$ cat src/rtl/result_output_unit.sv
// Result output unit: latches the final result vector, scans for the argmax,
// then streams the vector and class index to the host as a byte stream.
module result_output_unit #(
  parameter int DATA_WIDTH = 8,
  parameter int OUT_N      = 10,
  parameter int IDX_WIDTH  = 4
) (
  input  logic                         clk,
  input  logic                         rst,
  input  logic                         capture,
  input  logic [OUT_N-1:0][DATA_WIDTH-1:0] y_in,
  output logic                         busy,
  output logic                         out_valid,
  input  logic                         out_ready,
  output logic [DATA_WIDTH-1:0]        out_data,
  output logic                         out_last,
  output logic [IDX_WIDTH-1:0]         class_idx,
  output logic signed [DATA_WIDTH-1:0] class_max,
  output logic                         class_valid
);

  localparam int PTR_W = $clog2(OUT_N + 1);

  typedef enum logic [1:0] {
    IDLE,
    SCAN,
    STREAM,
    HOLD
  } state_t;

  state_t state, state_nxt;

  logic signed [DATA_WIDTH-1:0] lat [OUT_N];
  logic signed [DATA_WIDTH-1:0] best_val;
  logic signed [DATA_WIDTH-1:0] cand_val;
  logic signed [DATA_WIDTH-1:0] scan_val;
  logic [IDX_WIDTH-1:0]         best_idx;
  logic [IDX_WIDTH-1:0]         cand_idx;
  logic [PTR_W-1:0]             scan_ptr;
  logic [PTR_W-1:0]             out_ptr;
  logic [PTR_W-1:0]             out_nxt;
  logic                         accept;
  logic                         scan_end;
  logic                         xfer;
  logic                         take;

  always_comb begin
    accept   = capture && (state == IDLE || state == HOLD);
    scan_end = (state == SCAN) && (scan_ptr == PTR_W'(OUT_N - 1));
    xfer     = (state == STREAM) && out_valid && out_ready;
    out_nxt  = out_ptr + 1'b1;
    scan_val = lat[scan_ptr];
    // strict compare keeps the lowest index on ties
    take     = scan_val > best_val;
    cand_val = take ? scan_val : best_val;
    cand_idx = take ? IDX_WIDTH'(scan_ptr) : best_idx;
  end

  always_comb begin
    state_nxt = state;
    unique case (state)
      IDLE:    if (accept) state_nxt = SCAN;
      HOLD:    if (accept) state_nxt = SCAN;
      SCAN:    if (scan_end) state_nxt = STREAM;
      STREAM:  if (xfer && out_last) state_nxt = HOLD;
      default: state_nxt = IDLE;
    endcase
  end

  assign busy = (state == SCAN) || (state == STREAM);

  always_ff @(posedge clk or posedge rst) begin
    if (rst) begin
      state <= IDLE;
    end else begin
      state <= state_nxt;
    end
  end

  always_ff @(posedge clk or posedge rst) begin
    if (rst) begin
      for (int k = 0; k < OUT_N; k++) begin
        lat[k] <= '0;
      end
      best_val    <= '0;
      best_idx    <= '0;
      scan_ptr    <= '0;
      out_ptr     <= '0;
      out_valid   <= 1'b0;
      out_data    <= '0;
      out_last    <= 1'b0;
      class_idx   <= '0;
      class_max   <= '0;
      class_valid <= 1'b0;
    end else begin
      if (accept) begin
        for (int k = 0; k < OUT_N; k++) begin
          lat[k] <= y_in[k];
        end
        best_val    <= y_in[0];
        best_idx    <= '0;
        scan_ptr    <= PTR_W'(1);
        class_valid <= 1'b0;
      end

      if (state == SCAN) begin
        best_val <= cand_val;
        best_idx <= cand_idx;
        scan_ptr <= scan_ptr + 1'b1;
      end

      if (scan_end) begin
        class_idx   <= cand_idx;
        class_max   <= cand_val;
        class_valid <= 1'b1;
        out_ptr     <= '0;
        out_valid   <= 1'b1;
        out_data    <= lat[0];
        out_last    <= 1'b0;
      end

      // the byte after the last element carries the class index
      if (xfer) begin
        out_ptr <= out_nxt;
        if (out_last) begin
          out_valid <= 1'b0;
          out_last  <= 1'b0;
        end else if (out_nxt == PTR_W'(OUT_N)) begin
          out_data <= DATA_WIDTH'(class_idx);
          out_last <= 1'b1;
        end else begin
          out_data <= lat[out_nxt];
        end
      end
    end
  end

endmodule

$ cat config.mk
export PLATFORM = asap7
export DESIGN_NAME = result_output_unit
export DESIGN_NICKNAME = d
export VERILOG_FILES = /design/src/rtl/result_output_unit.sv
export SDC_FILE = /design/constraint.sdc
export NUM_CORES = 1
export LEC_CHECK = 0
export BUFFER_PORTS_ARGS = -buffer_cell BUFx2_ASAP7_75t_R
export CAP_MARGIN = 20
export CORE_UTILIZATION = 59
export CORNER = BC
export CTS_CLUSTER_DIAMETER = 20
export DETAILED_ROUTE_END_ITERATION = 6
export GPL_TIMING_DRIVEN = 0
export MAX_ROUTING_LAYER = M5
export PLACE_DENSITY = 0.82
export SYNTH_ARGS = -nofsm -noshare
export SYNTH_HDL_FRONTEND = slang
export SYNTH_SLANG_ARGS = --single-unit
$ cat constraint.sdc
# times in ps, capacitances in fF
create_clock -name clk -period 364 [get_ports clk]
set_input_delay 18.2 -clock clk [delete_from_list [all_inputs] [get_ports clk]]
set_output_delay 18.2 -clock clk [all_outputs]
set_load 10 [all_outputs]
==> reports/metrics.yaml, run 1 <==
layout:
  syn2layout_area_growth_pct: 36.3
  n_antenna_cell: 0
  drive_gt1_frac: 0.507
  fin_util: 0.818
  fill_cells: 827
  finalNetCount: 1386
  fin_area_um2: 150
  multi_input_area_um2: 54.2
  regArea_um2: 47.4
routing:
  first_pass_iters: 4
  wl_mm: 3.30
  initialDrtViolationCount: 391
  via_count: 10354
  routedWlPerCell_um: 2.34
  drtAntennaViolNets: 0
  route.detailed.drc: 0
  viasPerCell: 7.32
power_and_ir_drop:
  leakagePower_nw: 79.7
  swShare: 0.415
  switchingPower_w: 0.00201
  seq_power_share: 0.240
  p_per_area_mw_per_mm2: 32200
  combPwrFrac: 0.637
  pwr-share-clk: 0.123
  vdd_drop_max_mv: 9.58
  p_int_w: 0.00283
global_route:
  overflow: 0
  grt_pass1_vias: 9273
  grt_max_degree: 54
  grt_pass1_wl_mm: 4.94
  grt_use_total: 0.210
floorplan:
  core_um2: 184
  initial_core_util: 0.600
  row_count: 50
  dieHeight_um: 15.7
  pin_count: 108
  dieArea_um2: 246
  die_width_um: 15.7
clock_network:
  numCtsBuffers: 17
  tritoncts: "done"
  root_buffer: "BUFx4"
  cts.path.max_buffers: 2
  path_clk_slew_ps: 12
  cts_sinks: 125
  cts.htree.levels: 4
  post_cts.repair.setup_buffers: 0
  clock_latency_ps: 67
placement:
  place_congestion: 0.764
  dpl_cell_area_um2: 127
  portBuffers: 107
  hpwl_mm: 2.18
  pre_cts_ws_ps: 10.0
worst_setup_path:
  crit_fanout: 10
  cp.required_ps: 411
  start_kind: "flip-flop"
  arrival_ps: 403
  critical_path_class: "reg2reg"
  cp-end-kind: "flip-flop"
timing:
  final-hold-violation-count: 0
  post-route-min-period_ps: 356
  period_share: 0.978
  tightest_slew_ps: 137
  max_freq_ghz: 2.81
  setup_viol: 0
  setup_ws_ps: 8.12
  slew_viol_final: 0
  setup-tns-final_ps: 0
  max-slew-margin-rel: 0.573
  fin_skew_ps: 8.13
  rsz0062_at_grt: "no"
logic_synthesis:
  synth_simple_gate_area_frac: 0.174
  synth.yosys.warnings: 1
  synth_xor_area_frac: 0.0102
  synth_area_per_cell_um2: 0.137
  synth_top_area_cell: "DFFASRHQNx1"
  synth_top_area_frac: 0.430
  yosys-top-cells-area: "DFFASRHQNx1 43%, OA21x2 8.8%, NAND2x1 7.9%"
  synthCells: 804
  synth_compound_area_frac: 0.307
  yosysUniqueCellTypes: 39
  netlist_area_um2: 110
  synth_fa_ha_area_frac: 0
  synth_comb_area_leader: "compound AO/OA/AOI/OAI gates"
  ys_seq_elements: 125
  ys_seq_area_frac: 0.430
run_status:
  status: "finished clean"
run:
  drv_cap: 0
worst_hold_path:
  hold_class: "in2reg"
-- sequential cells by signal, indices dropped and copies added, names as in the netlist --
name and count:
out_ptr 4, out_valid 1, out_data 8, lat 80, best_val 8, out_last 1
class_max 8, class_valid 1, scan_ptr 4, class_idx 4, state 2, best_idx 4
-- worst max-delay path: stages, from the launching register on --
cell,delay (ps)
DFFASRHQNx1,62
INVx2,21
AND2x2,29
AO221x1,34
OA211x2,26
AO221x1,22
OA211x2,28
OA221x2,37
NOR2x2,21
BUFx4f,23
OA211x2,21
AO21x1,11
-- routing by layer --
metal,part of all wire,wire [um],global-route usage,up-vias
M7,0,0,-,-
M6,0,0,-,0
M5,0.031,102,0.0382,0
M4,0.15,501,0.0396,127
M3,0.52,1730,0.356,1089
M2,0.29,968,0.350,5469
M1,-,-,-,3669
-- final timing paths --
path | start | endpoint | slack, ps | cells after the start
max | scan_ptr[2] | class_max[0] | 8 | 11
min | y_in[20] | lat[60] | 1 | 5
min reg2reg | out_valid | out_valid | 42 | 1
max in group asynchronous | rst | lat[7] | 282 | 5
min in group asynchronous | rst | state[0] | 5 | 4
max reg2reg | scan_ptr[2] | class_max[0] | 8 | 11
-- cell type report --
type                    instances  share of cell area
inverters                      93              0.0276
plain buffers                  54              0.0301
clock inverters                 8             0.00427
well taps                     100              0.0194
repair buffers                355               0.175
flip-flops and latches        125               0.315
clock buffers                  23              0.0306
tie cells                     125              0.0364
multi-input cells             531               0.361
-- power by group through the flow --
stage	logic, W	registers, W	clock network (W)
after floorplan	0.00235	0.00113	0
after detailed placement	0.00271	0.00116	0
after global placement	0.00268	0.00117	0
after global routing	0.00315	0.00117	0.000607
after CTS	0.00299	0.00115	0.000587
final	0.00308	0.00116	0.000595
-- synthesized netlist by cell type --
cell         count
DFFASRHQNx1    125
NAND2x1        100
OA21x2          95
AO21x1          93
INVx1           91
OA211x2         53
AND2x2          45
BUFx2           44
OR3x1           38
AND3x1          11
AO221x1         10
OAI21x1         10
AO32x1           8
AOI211x1         8
NOR2x1           8
AO222x2          7
XNOR2x2          7
AO22x1           5
AOI22x1          5
OR4x1            5
AO33x2           4
OA22x2           4
BUFx3            3
BUFx4f           3
BUFx6f           3
AND2x4           2
AND4x1           2
AOI21x1          2
NOR3x1           2
OAI22x1          2
AO22x2           1
AO31x2           1
BUFx12f          1
INVx2            1
INVx3            1
NOR2x2           1
OA221x2          1
OR2x2            1
TIEHIx1          1
-- cell usage in the layout, fill, tap and decap left out, types with 7 or more instances in the layout --
master | Yosys | final
AND2x2 | 45 | 45
AND3x1 | 11 | 11
AO21x1 | 93 | 93
AO221x1 | 10 | 10
AO222x2 | 7 | 7
AO32x1 | 8 | 8
AOI211x1 | 8 | 8
BUFx10 | 0 | 16
BUFx2 | 44 | 397
DFFASRHQNx1 | 125 | 125
INVx1 | 91 | 89
INVx3 | 1 | 7
NAND2x1 | 100 | 100
NOR2x1 | 8 | 8
OA211x2 | 53 | 53
OA21x2 | 95 | 95
OAI21x1 | 10 | 10
OR3x1 | 38 | 38
TIEHIx1 | 1 | 125
XNOR2x2 | 7 | 7
-- timing repair --
| action | in CTS | in global routing |
|---|---|---|
| endpoints found under the setup margin | 0 | 8 |
| hold endpoints to repair | 139 | 57 |
| hold buffers | 235 | 11 |
| gates resized for setup | 0 | 1 |
-- per-stage QoR --
step                power (W)  cells  hold slack (ps)
finish                0.00484   1414             1.17
global placement      0.00385   1135             32.3
global route          0.00493   1414            0.109
floorplan             0.00348    928             19.7
CTS                   0.00473   1403            -25.2
detailed placement    0.00387   1137             32.8
-- kinds of logic (layout without fill, tap and decap cells) --
| family | after synthesis | count (layout) |
|---|---|---|
| flip-flops | 125 | 125 |
| AND/OR/NAND/NOR | 215 | 215 |
| AO/OA/AOI/OAI | 309 | 309 |
| XOR/XNOR | 7 | 7 |
| other | 1 | 125 |
| buffers and inverters | 147 | 533 |
No activity file was read; power rests on OpenSTA's default activity.
==> run 2, diff against run 1 <==
Settings changed: MAX_ROUTING_LAYER M5 to default.
==> reports/metrics.yaml, run 2 (synthesis gave the netlist of run 1 again) <==
layout:
  n_antenna_cell: 0  # unchanged
  fin_util: 0.819  # about the same
  finalNetCount: 1388  # +0.14%
  syn2layout_area_growth_pct: 36.4  # about the same
  largest_reg_flops: 80  # unchanged
  regMostFlops: "lat"
  final_common_cell: "BUFx2"
  drive_gt1_frac: 0.508  # +0.000749
  fin_area_um2: 150  # about the same
  layout_common_cells: "399 x BUFx2, 125 x DFFASRHQNx1, 125 x TIEHIx1, 100 x NAND2x1, 95 x OA21x2"
timing:
  setup_viol: 0  # unchanged
  post-route-min-period_ps: 355  # -1.33 ps
  rsz0062_at_grt: "no"
  final-hold-violation-count: 0  # unchanged
  period_share: 0.974  # -0.00366
  max_freq_ghz: 2.82  # +0.38%
  setup-tns-final_ps: 0  # unchanged
  tightest_slew_ps: 135  # -1.75 ps
  slew_viol_final: 0  # unchanged
  max-slew-margin-rel: 0.579  # +0.00548
  fin_skew_ps: 6.98  # -1.15 ps
worst_setup_path:
  rr_worst_depth: 11  # unchanged
  start_kind: "flip-flop"
  reg2reg_slack_ps: 9  # about the same
  regToRegStartpoint: "scan_ptr[2]"
  cp.required_ps: 412  # about the same
  crit_fanout: 10  # unchanged
  r2r_end: "class_max[0]"
  cp-end-kind: "flip-flop"
  critical_path_class: "reg2reg"
  arrival_ps: 402  # about the same
power_and_ir_drop:
  vdd_drop_max_mv: 9.57  # about the same
  swShare: 0.415  # about the same
  pwr-share-clk: 0.123  # about the same
  leakagePower_nw: 79.7  # +0.11%
  seq_power_share: 0.240  # about the same
  p_per_area_mw_per_mm2: 32200  # -0.13%
  p_int_w: 0.00283  # about the same
  combPwrFrac: 0.637  # about the same
  switchingPower_w: 0.00201  # about the same
routing:
  drtAntennaViolNets: 0  # unchanged
  viasPerCell: 7.35  # +0.40%
  routedWlPerCell_um: 2.34  # +0.22%
  route.detailed.drc: 0  # unchanged
  wl_mm: 3.32  # +0.36%
  via_count: 10410  # +0.54%
  first_pass_iters: 4  # unchanged
  initialDrtViolationCount: 421  # +7.7%
clock_network:
  cts.htree.levels: 4  # unchanged
  clock_latency_ps: 65  # -2 ps
  tritoncts: "done"
  root_buffer: "BUFx4"
  cts_sinks: 125  # unchanged
  cts.path.max_buffers: 2  # unchanged
  path_clk_slew_ps: 11  # about the same
  numCtsBuffers: 17  # unchanged
floorplan:
  dieHeight_um: 15.7  # unchanged
  initial_core_util: 0.600  # unchanged
  die_width_um: 15.7  # unchanged
  pin_count: 108  # unchanged
  dieArea_um2: 246  # unchanged
  core_um2: 184  # unchanged
  row_count: 50  # unchanged
global_route:
  grt_max_degree: 54  # unchanged
  grt_pass1_wl_mm: 4.93  # -0.16%
  grt_use_total: 0.162  # -0.0490
  overflow: 0  # unchanged
  grt_pass1_vias: 9313  # +0.43%
worst_hold_path:
  min_path_cells: 4  # -1
  min_to: "best_val[0]"
  hold_class: "in2reg"
  worstHoldStart: "y_in[0]"
placement:
  hpwl_mm: 2.18  # unchanged
  dpl_cell_area_um2: 127  # unchanged
  place_congestion: 0.680  # -11%
  portBuffers: 107  # unchanged
run:
  drv_cap: 0  # unchanged
run_status:
  status: "finished clean"
==> run 2: changes by cell type in the layout (fill, tap and decap cells not counted), sizes merged <==
| cell | delta |
|---|---|
| BUF | +2 |
==> run 2: area by class of cell <==
| cell class | count | area (um2) |
|---|---|---|
| clock inverter | 8 | 0.642 |
| sequential | 125 | 47.4 |
| tap | 100 | 2.92 |
| inverter | 93 | 4.16 |
| buffer | 54 | 4.52 |
| fill | 828 | 33.3 |
| timing repair buffer | 357 | 26.5 |
| clock buffer | 23 | 4.59 |
| multi-input combinational | 531 | 54.2 |
| tie | 125 | 5.47 |
==> run 2: power by group through the flow <==
stage          combinational [W]  sequential [W]  clock [W]
2_1_floorplan            0.00235         0.00113          0
3_3_place_gp             0.00268         0.00117          0
3_5_place_dp             0.00271         0.00116          0
4_1_cts                  0.00299         0.00115   0.000587
5_1_grt                  0.00315         0.00117   0.000608
6_report                 0.00308         0.00116   0.000593
==> run 2: timing repair <==
action                                  in CTS  in global routing
resized for setup                            0                  1
endpoints found under the hold margin      139                 59
hold buffers                               235                 13
setup buffers                                0                  0
endpoints found under the setup margin       0                  6
==> run 2: how the worst max path moves through the flow <==
| stage | to | slack [ps] | depth (start not counted) | from |
|---|---|---|---|---|
| final | class_max[0] | 9 | 11 | scan_ptr[2] |
| after global routing | class_max[0] | 6 | 13 | scan_ptr[0] |
| after CTS | class_max[0] | 6 | 11 | scan_ptr[2] |
| after detailed placement | class_max[0] | 10 | 11 | scan_ptr[2] |
| after global placement | class_max[0] | 11 | 11 | scan_ptr[2] |
| after floorplan | class_max[0] | 48 | 13 | scan_ptr[0] |
==> run 2: worst max-delay path, stage by stage, from the launching register on <==
cell and delay [ps]:
DFFASRHQNx1 62, INVx2 20, AND2x2 28, AO221x1 34, OA211x2 26, AO221x1 22
OA211x2 28, OA221x2 37, NOR2x2 21, BUFx4f 23, OA211x2 21, AO21x1 11
==> run 2: metal layers <==
layer / global-route usage / vias up / wire length (um)
M3: 0.355 / 1120 / 1720
M4: 0.0468 / 127 / 522
M6: 0 / 2 / 1
M2: 0.344 / 5484 / 957
M5: 0.0393 / 4 / 108
M1: - / 3673 / -
M7: 0 / - / 0
==> run 2: stage by stage <==
stage | setup slack [ps] | instances | power (W) | hold slack, ps
3_3_place_gp | 10.9 | 1135 | 0.00385 | 32.3
3_5_place_dp | 10.1 | 1137 | 0.00387 | 32.8
4_1_cts | 5.93 | 1403 | 0.00473 | -25.2
6_report | 9.46 | 1416 | 0.00484 | 1.59
5_1_grt | 6.00 | 1416 | 0.00493 | 0.0833
2_1_floorplan | 48.4 | 928 | 0.00348 | 19.7
==> run 3, diff against run 2 <==
Settings changed: CORE_UTILIZATION 59 to 64, PLACE_DENSITY 0.82 to 0.88.
Clock period 364 ps to 450 ps, I/O delays scaled along.
==> reports/metrics.yaml, run 3 (synthesis gave the netlist of run 1 again) <==
run_status:
  status: "finished clean"
placement:
  dpl_cell_area_um2: 127  # about the same
  hpwl_mm: 2.16  # -1.2%
  place_congestion: 0.693  # +1.8%
  portBuffers: 107  # unchanged
layout:
  finalNetCount: 1377  # -0.79%
  drive_gt1_frac: 0.503  # -0.00454
  largest_reg_flops: 80  # unchanged
  fill_cells: 573  # -31%
  regMostFlops: "lat"
  n_antenna_cell: 0  # unchanged
  fin_area_um2: 150  # -0.58%
  regArea_um2: 47.4  # unchanged
  multi_input_area_um2: 54.2  # unchanged
  final_common_cell: "BUFx2"
  syn2layout_area_growth_pct: 35.6
  fin_util: 0.883  # +0.0642
  layout_common_cells: "391 x BUFx2, 125 x DFFASRHQNx1, 125 x TIEHIx1, 100 x NAND2x1, 95 x OA21x2"
clock_network:
  numCtsBuffers: 17  # unchanged
  cts_sinks: 125  # unchanged
  clock_latency_ps: 64  # about the same
  cts.path.max_buffers: 2  # unchanged
  tritoncts: "done"
  root_buffer: "BUFx4"
  cts.htree.levels: 4  # unchanged
  path_clk_slew_ps: 12  # about the same
floorplan:
  pin_count: 108  # unchanged
  initial_core_util: 0.651  # +0.0509
  die_width_um: 15.1  # -3.5%
  dieArea_um2: 229  # -6.8%
  core_um2: 169  # -7.8%
  row_count: 48  # -4.0%
  dieHeight_um: 15.1  # -3.5%
routing:
  wl_mm: 3.61  # +8.8%
  via_count: 10903  # +4.7%
  dr_wl_m4_um: 658  # +26%
  wl_m2_um: 914  # -4.5%
  route.detailed.drc: 0  # unchanged
  viasPerCell: 7.78  # +5.8%
  first_pass_iters: 5  # +1
  dr_wl_m3_mm: 1.84  # +6.6%
  top_layer_used: "M6"
  drtAntennaViolNets: 0  # unchanged
  initialDrtViolationCount: 373  # -11%
  routedWlPerCell_um: 2.57  # +9.9%
worst_setup_path:
  crit_fanout: 10  # unchanged
  arrival_ps: 413  # +11 ps
  critical_path_class: "reg2reg"
  max_stage_delay_ps: 60  # -2 ps
  crit_path_frequent_cell: "OA211x2"
  rr_worst_depth: 11  # unchanged
  regToRegStartpoint: "scan_ptr[2]"
  crit_path_cell_trace: "INVx1, AND2x2, AO221x1, OA211x2, AO221x1, OA211x2, OA221x2, NOR2x2, BUFx4f, OA211x2, AO21x1"
  start_kind: "flip-flop"
  cp.required_ps: 499  # +88 ps
  r2r_end: "class_max[0]"
  cp-end-kind: "flip-flop"
  reg2reg_slack_ps: 86  # +77 ps
  crit_slowest_cell: "DFFASRHQNx1"
global_route:
  grt_pass1_vias: 9835  # +5.6%
  grt_pass1_wl_mm: 5.39  # +9.3%
  grt_use_total: 0.193  # +0.0310
  grt_max_degree: 55  # +1.9%
  overflow: 0  # unchanged
power_and_ir_drop:
  leakagePower_nw: 79.2  # -0.65%
  pwr-share-clk: 0.123  # about the same
  p_per_area_mw_per_mm2: 26300  # -18%
  p_int_w: 0.00227  # -20%
  combPwrFrac: 0.636  # about the same
  seq_power_share: 0.241  # about the same
  fin_total_pwr_w: 0.00394  # -19%
  swShare: 0.422  # +0.00711
  switchingPower_w: 0.00166  # -17%
  vdd_drop_max_mv: 8.37  # -13%
timing:
  setup_viol: 0  # unchanged
  max-slew-margin-rel: 0.660  # +0.0818
  holdWs_ps: 0.199  # -1.39 ps
  tightest_slew_ps: 109  # -26.2 ps
  slew_viol_final: 0  # unchanged
  max_freq_ghz: 2.75  # -2.6%
  fin_skew_ps: 3.68  # -3.30 ps
  rsz0062_at_grt: "no"
  final-hold-violation-count: 0  # unchanged
  period_share: 0.809  # -0.165
  post-route-min-period_ps: 364  # +9.39 ps
  setup-tns-final_ps: 0  # unchanged
run:
  drv_cap: 0  # unchanged
worst_hold_path:
  worstHoldStart: "y_in[0]"
  min_to: "lat[72]"
  min_path_cells: 4  # unchanged
  hold_class: "in2reg"
==> run 3: cell types whose count changed in the layout (fill, tap and decap cells not counted) <==
cell,delta
BUFx2,-8
BUFx8,-2
INVx3,-2
BUFx12,+1
INVx1,+1
INVx2,-1
INVx5,+1
==> run 3: final cells by class <==
type                       count  area share
multi-input combinational    531       0.363
timing repair buffer         346       0.172
clock inverter                 7     0.00400
buffer                        54      0.0302
clock buffer                  25      0.0314
inverter                      93      0.0277
tie                          125      0.0366
tap                           96      0.0187
sequential                   125       0.317
==> run 3: what timing repair did <==
| item | 4_1_cts | 5_1_grt |
|---|---|---|
| hold buffers | 235 | 2 |
| hold endpoints to repair | 106 | 2 |
| resized for setup | 0 | 0 |
| setup endpoints to repair | 0 | 0 |
| setup buffers | 0 | 0 |
==> run 3: layer usage <==
metal | GRT usage | up-vias
M1 | - | 3652
M2 | 0.378 | 5506
M3 | 0.421 | 1495
M4 | 0.0761 | 239
M5 | 0.0633 | 11
M6 | 0 | 0
M7 | 0 | -
==> run 3: power by group through the flow <==
stage	clock, W	sequential, W	combinational (W)
floorplan	0	0.000912	0.00190
global placement	0	0.000946	0.00216
detailed placement	0	0.000941	0.00218
CTS	0.000476	0.000933	0.00240
global route	0.000492	0.000952	0.00254
finish	0.000485	0.000949	0.00250
==> run 3: worst max-delay path: cells and delay by family, from the launching register on <==
kind	cells	cell delay, ps
compound gates	7	180
buf+inv	2	53
simple gates	2	51
flops	1	60
==> run 3: worst max path at each step <==
stage	depth (start not counted)	startpoint	endpoint	slack (ps)
3_3_place_gp	11	scan_ptr[2]	class_max[0]	98
6_report	11	scan_ptr[2]	class_max[0]	86
4_1_cts	11	scan_ptr[2]	class_max[0]	96
2_1_floorplan	13	scan_ptr[0]	class_max[0]	134
5_1_grt	11	scan_ptr[2]	best_val[5]	85
3_5_place_dp	11	scan_ptr[2]	class_max[0]	99
==> run 3: through the flow <==
| step | instances | worst slack, ps |
|---|---|---|
| after CTS | 1400 | 96.5 |
| after floorplan | 928 | 134 |
| after detailed placement | 1133 | 98.6 |
| final | 1402 | 86.1 |
| after global placement | 1131 | 97.8 |
| after global routing | 1402 | 85.2 |
